==> src/rtl/spad_pkg.sv <==
// Shared definitions for the PE scratchpad FIFOs: spad kinds, default
// geometries and the DEPTH-aware circular pointer increment.
package spad_pkg;

  typedef enum logic [1:0] {
    SPAD_IFMAP  = 2'd0,
    SPAD_FILTER = 2'd1,
    SPAD_PSUM   = 2'd2
  } spad_mode_e;

  localparam int IFMAP_DW     = 16;
  localparam int IFMAP_DEPTH  = 12;
  localparam int FILTER_DW    = 16;
  localparam int FILTER_DEPTH = 224;
  localparam int PSUM_DW      = 16;
  localparam int PSUM_DEPTH   = 24;

  function automatic int unsigned spad_depth(input spad_mode_e mode);
    case (mode)
      SPAD_IFMAP:  return 32'(IFMAP_DEPTH);
      SPAD_FILTER: return 32'(FILTER_DEPTH);
      SPAD_PSUM:   return 32'(PSUM_DEPTH);
      default:     return 32'(IFMAP_DEPTH);
    endcase
  endfunction

  // Wraps at depth-1 so non-power-of-two depths work.
  function automatic int unsigned ptr_inc(input int unsigned ptr, input int unsigned depth);
    return (ptr == depth - 32'd1) ? 32'd0 : ptr + 32'd1;
  endfunction

endpackage

==> src/rtl/spad_mem.sv <==
// Scratchpad storage: one write port, one synchronous read port, no array reset.
module spad_mem #(
  parameter int DATA_WIDTH = 16,
  parameter int DEPTH      = 12,
  parameter int ADDR_W     = 4
) (
  input  logic                  clk,
  input  logic                  wr_en,
  input  logic [ADDR_W-1:0]     wr_addr,
  input  logic [DATA_WIDTH-1:0] wr_data,
  input  logic                  rd_en,
  input  logic [ADDR_W-1:0]     rd_addr,
  output logic [DATA_WIDTH-1:0] rd_data
);

  logic [DATA_WIDTH-1:0] mem [DEPTH];

  // Write and registered read; the FIFO never reads the slot it is writing.
  always_ff @(posedge clk) begin
    if (wr_en) begin
      mem[wr_addr] <= wr_data;
    end
    if (rd_en) begin
      rd_data <= mem[rd_addr];
    end
  end

endmodule

==> src/rtl/spad_fifo.sv <==
// Scratchpad FIFO with peek, retain-on-read window mode, rewind and release.
// Pointers: base_ptr (oldest retained) <= rd_ptr (next unread) <= wr_ptr.
module spad_fifo
  import spad_pkg::*;
#(
  parameter int DATA_WIDTH = IFMAP_DW,
  parameter int DEPTH      = IFMAP_DEPTH,
  parameter int PTR_W      = $clog2(DEPTH),
  parameter int CNT_W      = $clog2(DEPTH + 1),
  parameter int AF_LEVEL   = DEPTH - 2
) (
  input  logic                  clk,
  input  logic                  rst,
  input  logic                  wr_clr,
  input  logic                  rd_clr,
  input  logic                  wr_en,
  input  logic [DATA_WIDTH-1:0] wr_data,
  input  logic                  rd_en,
  input  logic                  rd_inc,
  input  logic                  rd_keep,
  input  logic                  rd_release,
  output logic [DATA_WIDTH-1:0] rd_data,
  output logic                  rd_valid,
  output logic                  full,
  output logic                  almost_full,
  output logic                  empty,
  output logic [CNT_W-1:0]      count,
  output logic [CNT_W-1:0]      avail,
  output logic                  err_ovf,
  output logic                  err_udf
);

  logic [PTR_W-1:0]      wr_ptr, rd_ptr, base_ptr;
  logic [DATA_WIDTH-1:0] mem_q;
  logic                  push, rd_ok, adv, pop, rel, none_held;
  logic [CNT_W-1:0]      count_nxt, avail_nxt;

  function automatic logic [PTR_W-1:0] nxt(input logic [PTR_W-1:0] p);
    return PTR_W'(ptr_inc(32'(p), 32'(DEPTH)));
  endfunction

  // Retained-but-read entries are count-avail; pointer equality alone is ambiguous when full.
  assign none_held = (count == avail);

  // Event decode; clears override read-side pointer effects but not the data read.
  always_comb begin
    push  = wr_en & ~full & ~wr_clr;
    rd_ok = rd_en & ~empty;
    adv   = rd_ok & rd_inc & ~rd_clr & ~wr_clr;
    pop   = adv & ~rd_keep & none_held;
    rel   = rd_release & ~none_held & ~rd_clr & ~wr_clr;
  end

  // Next occupancy counts.
  always_comb begin
    count_nxt = count;
    avail_nxt = avail;
    if (wr_clr) begin
      count_nxt = {CNT_W{1'b0}};
      avail_nxt = {CNT_W{1'b0}};
    end else begin
      count_nxt = count + CNT_W'(push) - CNT_W'(pop | rel);
      if (rd_clr) begin
        avail_nxt = count_nxt;
      end else begin
        avail_nxt = avail + CNT_W'(push) - CNT_W'(adv);
      end
    end
  end

  spad_mem #(
    .DATA_WIDTH (DATA_WIDTH),
    .DEPTH      (DEPTH),
    .ADDR_W     (PTR_W)
  ) u_mem (
    .clk     (clk),
    .wr_en   (push),
    .wr_addr (wr_ptr),
    .wr_data (wr_data),
    .rd_en   (rd_ok),
    .rd_addr (rd_ptr),
    .rd_data (mem_q)
  );

  assign rd_data = rd_valid ? mem_q : {DATA_WIDTH{1'b0}};

  // Pointers, counts, flags and sticky errors.
  always_ff @(posedge clk) begin
    if (rst) begin
      wr_ptr      <= {PTR_W{1'b0}};
      rd_ptr      <= {PTR_W{1'b0}};
      base_ptr    <= {PTR_W{1'b0}};
      count       <= {CNT_W{1'b0}};
      avail       <= {CNT_W{1'b0}};
      full        <= 1'b0;
      almost_full <= 1'b0;
      empty       <= 1'b1;
      rd_valid    <= 1'b0;
      err_ovf     <= 1'b0;
      err_udf     <= 1'b0;
    end else begin
      if (wr_clr) begin
        wr_ptr   <= {PTR_W{1'b0}};
        rd_ptr   <= {PTR_W{1'b0}};
        base_ptr <= {PTR_W{1'b0}};
      end else begin
        if (push) wr_ptr <= nxt(wr_ptr);
        if (rd_clr) rd_ptr <= base_ptr;
        else if (adv) rd_ptr <= nxt(rd_ptr);
        if (pop | rel) base_ptr <= nxt(base_ptr);
      end
      count       <= count_nxt;
      avail       <= avail_nxt;
      full        <= (count_nxt == CNT_W'(DEPTH));
      almost_full <= (count_nxt >= CNT_W'(AF_LEVEL));
      empty       <= (avail_nxt == {CNT_W{1'b0}});
      rd_valid    <= rd_ok;
      if (wr_en & full) err_ovf <= 1'b1;
      if ((rd_en & empty) | (rd_release & none_held)) err_udf <= 1'b1;
    end
  end

endmodule

==> config.mk <==
export PLATFORM = ihp-sg13g2
export DESIGN_NAME = spad_fifo
export DESIGN_NICKNAME = d
export VERILOG_FILES = /design/src/rtl/spad_pkg.sv /design/src/rtl/spad_mem.sv /design/src/rtl/spad_fifo.sv
export SDC_FILE = /design/constraint.sdc
export NUM_CORES = 1
export LEC_CHECK = 0
export BUFFER_PORTS_ARGS = -buffer_cell sg13g2_buf_4
export CAP_MARGIN = 20
export CORE_MARGIN = 25
export CORE_UTILIZATION = 35
export DETAILED_ROUTE_END_ITERATION = 10
export PLACE_DENSITY = 0.63
export SLEW_MARGIN = 20
export SYNTH_ARGS = -nofsm -noshare
export SYNTH_HDL_FRONTEND = slang
export SYNTH_SLANG_ARGS = --single-unit
export TNS_END_PERCENT = 50
==> constraint.sdc <==
create_clock -name clk -period 3.1 [get_ports clk]
set_input_delay 0.62 -clock clk [delete_from_list [all_inputs] [get_ports clk]]
set_output_delay 0.62 -clock clk [all_outputs]
set_load 0.02 [all_outputs]
## Word-level counts from Yosys, hierarchy flattened

Memory sizes are Yosys's and may differ from the RTL's. A register that Yosys moved wholly into a read port is not among the register bits.
Index checks and enable logic that the tools add are counted.

- Output and inout bits: 30
- Logic and storage cells: 62
- Input port bits: 25
- Bits in registers: 26
- Memories kept: 1
- Bits in writable memories: 192

- $lt $le $gt $ge: 1
- Add/sub/neg operators: 7
- Bitwise logic cells: 23
- Equal/unequal tests: 5
- Muxes and demuxes: 11
- Reductions and logical operators: 3

Memories:

| name | words | width | read ports | clocked after Yosys merged registers in | wr ports | RTL line | source |
|---|---|---|---|---|---|---|---|
| u_mem.mem | 12 | 16 | 1 | 1 | 1 | spad_mem.sv:16 | `logic [DATA_WIDTH-1:0] mem [DEPTH];` |

Operators with widths:

| kind | number |
|---|---|
| $mux W4 | 8 |
| $eq A4 B4 Y1 const B | 4 |
| $mux W16 | 1 |
| $and A1 B1 Y1 | 14 |
| $add A4 B1 Y4 const B | 3 |
| $add A4 B1 Y4 | 2 |
| $sub A4 B1 Y4 | 2 |
| $not A1 Y1 | 6 |
| $eq A4 B4 Y1 | 1 |
| $ge A4 B4 Y1 const B | 1 |
| $logic_not A4 Y1 | 1 |
| $or A1 B1 Y1 | 3 |
| $mux W1 | 2 |
| $reduce_bool A2 Y1 | 1 |
| $reduce_or A2 Y1 | 1 |

## Longest topological paths before layout

- Depth after elaboration: 12
- Gate-level depth with buffers: 10

## Cells and area by module

A second synthesis with hierarchy kept.

- Cell total of the unflattened synthesis: 870
- Area total of the unflattened synthesis: 20563.0 µm²

Modules (own cells, without submodules):

| module | area each (µm²) | cells each | instances |
|---|---|---|---|
| spad_mem | 17544.0 | 675 | 1 |
| spad_fifo | 3019.0 | 195 | 1 |

## Worst setup path after synthesis

No wires, ideal clock.

- Path type: input -> register
- Start point: input rd_clr
- End point: register empty
- Setup time: 0.138 ns
- Arrival: 1.784 ns
- Buffers on the path: 2
- Slack: 1.178 ns
- Stages on the path: 9
- Required time: 2.962 ns
- Cell sequence: buf_2 -> nand2b_1 -> nor4_1 -> mux2_2 -> buf_8 -> mux2_2 -> xnor2_1 -> mux2_2 -> a221oi_1

- Word-level cells in the longest chain between the ends: 10
- Elaborated cells between the ends (all ways): 13
- Those cells by class: add/sub (2); mux (2); bitwise (8); reduce/logical (1)

Ends and longest elaborated chain:

| item | RTL line | source |
|---|---|---|
| start: declaration | spad_fifo.sv:15 | `input logic rd_clr,` |
| $not A1 Y1 | spad_fifo.sv:49, spad_fifo.sv:51 |  |
| $and A1 B1 Y1 (2 in a row) | spad_fifo.sv:49 | `adv = rd_ok & rd_inc & ~rd_clr & ~wr_clr;` |
| $and A1 B1 Y1 (2 in a row) | spad_fifo.sv:50 | `pop = adv & ~rd_keep & none_held;` |
| $or A1 B1 Y1 | spad_fifo.sv:62 | `count_nxt = count + CNT_W'(push) - CNT_W'(pop \| rel);` |
| $sub A4 B1 Y4 | spad_fifo.sv:62 |  |
| $mux W4 * | spad_fifo.sv:63 | `if (rd_clr) begin` |
| $mux W4 * | spad_fifo.sv:58 | `if (wr_clr) begin` |
| $logic_not A4 Y1 * | spad_fifo.sv:116 | `empty <= (avail_nxt == {CNT_W{1'b0}});` |
| end signal: assignment | spad_fifo.sv:116 |  |
| end: declaration | spad_fifo.sv:26 | `output logic empty,` |

Mark *: on every way between the ends. The rest lies on a longest branch, timed or not.
A chain may end at the register's enable or synchronous reset.

## Worst setup path in the final report

- Start point: input wr_en
- End point: memory u_mem.mem[1][1]

- Word-level cells in the longest chain between the ends: 4

Ends and longest elaborated chain:

| item | RTL line | source |
|---|---|---|
| start: declaration | spad_fifo.sv:16 | `input logic wr_en,` |
| $and A1 B1 Y1 (2 in a row) | spad_fifo.sv:47 | `push = wr_en & ~full & ~wr_clr;` |
| $mux W1 | spad_mem.sv:20 | `if (wr_en) begin` |
| $mux W1 (not written as such) | spad_mem.sv:21 | `mem[wr_addr] <= wr_data;` |
| end: declaration | spad_mem.sv:16 |  |

Every way passes these cells.

==> qor.yml <==
timing:
  slew_headroom: 0.816
  min_period_ps: 1930
  drv_fanout: 0
  setup_viol: 0
  post-route-period-util: 0.621
  max_freq_mhz: 519
  hold_viol: 0
  finalMaxSlewViolations: 0
  fin_ws_ps: 1170
  grt_setup_unrepaired: "false"
  clock_skew_ps: 9.76
  worstMarginPinSlew_ps: 461
  finalSetupTns_ps: 0
global_route:
  grt_pass1_wl_um: 53800
  grt_overflow: 0
  grt_usage: 0.0547
  grt_pass1_vias: 7422
  antenna_found_initial: 0
  grt_start_max_net_pins: 9
clock_tree:
  root_buffer: "buf_8"
  cts_setup_buffers: 0
  cts_hold_buf: 0
  cts_resized: 0
  cts.htree.levels: 3
  numCtsBuffers: 39
  clkSinkCount: 234
  clk_latency_ps: 290
  cts_tree: "built"
  path_clk_slew_ps: 30
  cts_buffer_depth: 3
die:
  floorplan.initialDensity: 0.358
  io_pins: 55
  die_area_um2: 83800
  rows: 62
  die_h_um: 290
  num_tap_cells: 0
  core_um2: 56000
  die_x_um: 290
synth:
  synth_top_area_frac: 0.571
  yosysSeqAreaShare: 0.571
  ys_top_cells_by_area: "dfrbpq_1, mux2_1, mux4_1"
  syn_avg_cell_area_um2: 24.1
  synth.distinct_cells: 33
  syn-cell-area_um2: 20100
  netlist_instances: 834
  yosysTopAreaCell: "dfrbpq_1"
  ys_seq_elements: 234
  synth-warning-count: 1
drt:
  via_count: 6636
  drt_pass1_iterations: 4
  drc: 0
  drt-metal2-wl_um: 17000
  wl_um: 34900
  routedWlPerCell_um: 30.1
  routed-wl-metal4_um: 293
  drtIter0Drc: 231
  routed.top_layer: "Metal4"
  wl_metal3_um: 17600
  vias_per_cell: 5.72
  final_antenna_net_count: 0
pwr:
  p_per_area_nw_per_um2: 307
  leakage_nw: 2130
  ir_drop_uv: 8230
  finalPower_mw: 7.42
setup_path:
  cp.depth: 6
  crit_type: "in -> reg"
  end_kind: "flip-flop"
  rrSetupSlack_ps: 1300
  slowest_stage: "nor4_1"
  cp_max_fo: 8
  reg2reg_from: "avail[0]$_SDFF_PP0_"
  crit_arrival_ps: 2090
  worstSetupStartpointType: "primary input"
  worst_path_largest_cell_delay_ps: 340
  crit_family: "simple AND/OR/NAND/NOR gates"
  crit_chain: "buf_4, nor2b_1, nand2_1, nor4_1, buf_1, mux2_1"
  r2r-end: "empty$_SDFF_PP1_"
  path_buf_inv: 2
  r2r_cells: 8
  worstPathRequired_ps: 3270
cells_and_area:
  syn2layout_area_growth_pct: 20.3
  stdcell_area_um2: 24100
  layout.nets: 1185
  instances_no_fill: 1161
  drive_gt1_frac: 0.0913
  antennaDiodeCount: 0
hold_path:
  hold_path_depth: 2
  hold_end: "u_mem.rd_data[7]$_DFFE_PP_"
  hp-class: "reg -> reg"
  hp-start: "u_mem.rd_data[7]$_DFFE_PP_"
place:
  place_ws_ps: 884
  place_hpwl_um: 26300
  place_congestion: 0.489
  place_inst: 1119
  port_buffers: 54
  place_area_um2: 22400
run_status:
  status: "completed"
flow_run:
  maxCapViolations: 0
## through the flow
step	hold WS, ps	util
floorplan	261	-
global placement	271	0.400
detailed placement	276	0.400
CTS	283	0.431
finish	277	0.431
global route	298	0.431
## cell usage in the layout, fill, tap and decap left out, drive strengths merged, types with 6 or more instances in the layout
master / Yosys / layout
o21ai: 21 / 21
tiehi: 1 / 234
nand2: 62 / 62
nand2b: 7 / 7
a21oi: 48 / 48
xor2: 10 / 10
and2: 25 / 25
nor2: 36 / 36
mux2: 200 / 200
dfrbpq: 234 / 234
buf: 82 / 176
nor3: 9 / 9
nor4: 6 / 6
xnor2: 8 / 8
inv: 8 / 8
mux4: 48 / 48
## worst reg2reg max path: cells and delay by family (launching register included)
| family | cells | stage delay (ps) |
|---|---|---|
| compound gates | 1 | 60 |
| mux | 2 | 460 |
| simple gates | 3 | 560 |
| flops | 1 | 260 |
| xor+xnor | 1 | 120 |
| buf+inv | 1 | 190 |
## area by class of cell
| cell class | count | area, µm² |
|---|---|---|
| sequential | 234 | 11500 |
| clock buffer | 42 | 1710 |
| fill | 3266 | 31900 |
| timing repair buffer | 134 | 1370 |
| multi-input combinational | 509 | 7860 |
| inverter | 8 | 43.5 |
| tie | 234 | 1700 |
## how the worst max path moves through the flow
stage / startpoint / endpoint
5_1_grt: wr_en / u_mem.mem[1][3]$_DFFE_PP_
4_1_cts: wr_en / u_mem.mem[1][0]$_DFFE_PP_
3_3_place_gp: wr_en / u_mem.mem[1][8]$_DFFE_PP_
2_1_floorplan: rd_clr / empty$_SDFF_PP1_
3_5_place_dp: wr_en / u_mem.mem[1][0]$_DFFE_PP_
6_report: wr_en / u_mem.mem[1][1]$_DFFE_PP_
## cells in the mapped netlist
cell type / instances
nand2b_1: 7
buf_1: 46
xnor2_1: 8
mux4_1: 48
xor2_1: 10
or2_1: 3
mux2_1: 196
mux2_2: 4
dfrbpq_1: 234
nand3b_1: 4
inv_1: 8
o21ai_1: 21
nor4_1: 4
nand2_2: 1
a22oi_1: 2
nor2_1: 36
nand2_1: 61
nand4_1: 4
nand3_1: 4
a221oi_1: 2
or4_1: 4
nor3_1: 8
buf_4: 2
and2_1: 25
nor3_2: 1
nor4_2: 2
a21oi_1: 48
buf_8: 2
or3_1: 1
buf_2: 32
and3_1: 1
tiehi: 1
nor2b_1: 4
## power breakdown
part	switching, mW	total (mW)	internal, mW
registers	0.0679	4.40	4.34
logic	0.179	0.355	0.176
clock network	0.903	2.66	1.76
total	1.15	7.42	6.27
## per-layer routing
layer / up-vias / global-route usage
Metal3: 54 / 0.101
Metal5: - / 0
Metal4: 0 / 0.000252
Metal2: 2961 / 0.119
Metal1: 3621 / -
## flip-flops by register name, indices dropped and copies added, names as in the netlist
signal,count
err_ovf,1
rd_valid,1
count,4
full,1
rd_ptr,4
avail,4
u_mem.rd_data,16
wr_ptr,4
empty,1
err_udf,1
almost_full,1
u_mem.mem,192
base_ptr,4
## cell families after synthesis
| logic type | Yosys count | share of synthesized area |
|---|---|---|
| simple gates | 170 | 0.0727 |
| flops | 234 | 0.571 |
| compound gates | 73 | 0.0337 |
| xor+xnor | 18 | 0.0130 |
| mux | 248 | 0.272 |
| other cells | 1 | 0.000362 |
| buf+inv | 90 | 0.0371 |
Power figures use the tool's default switching activity.
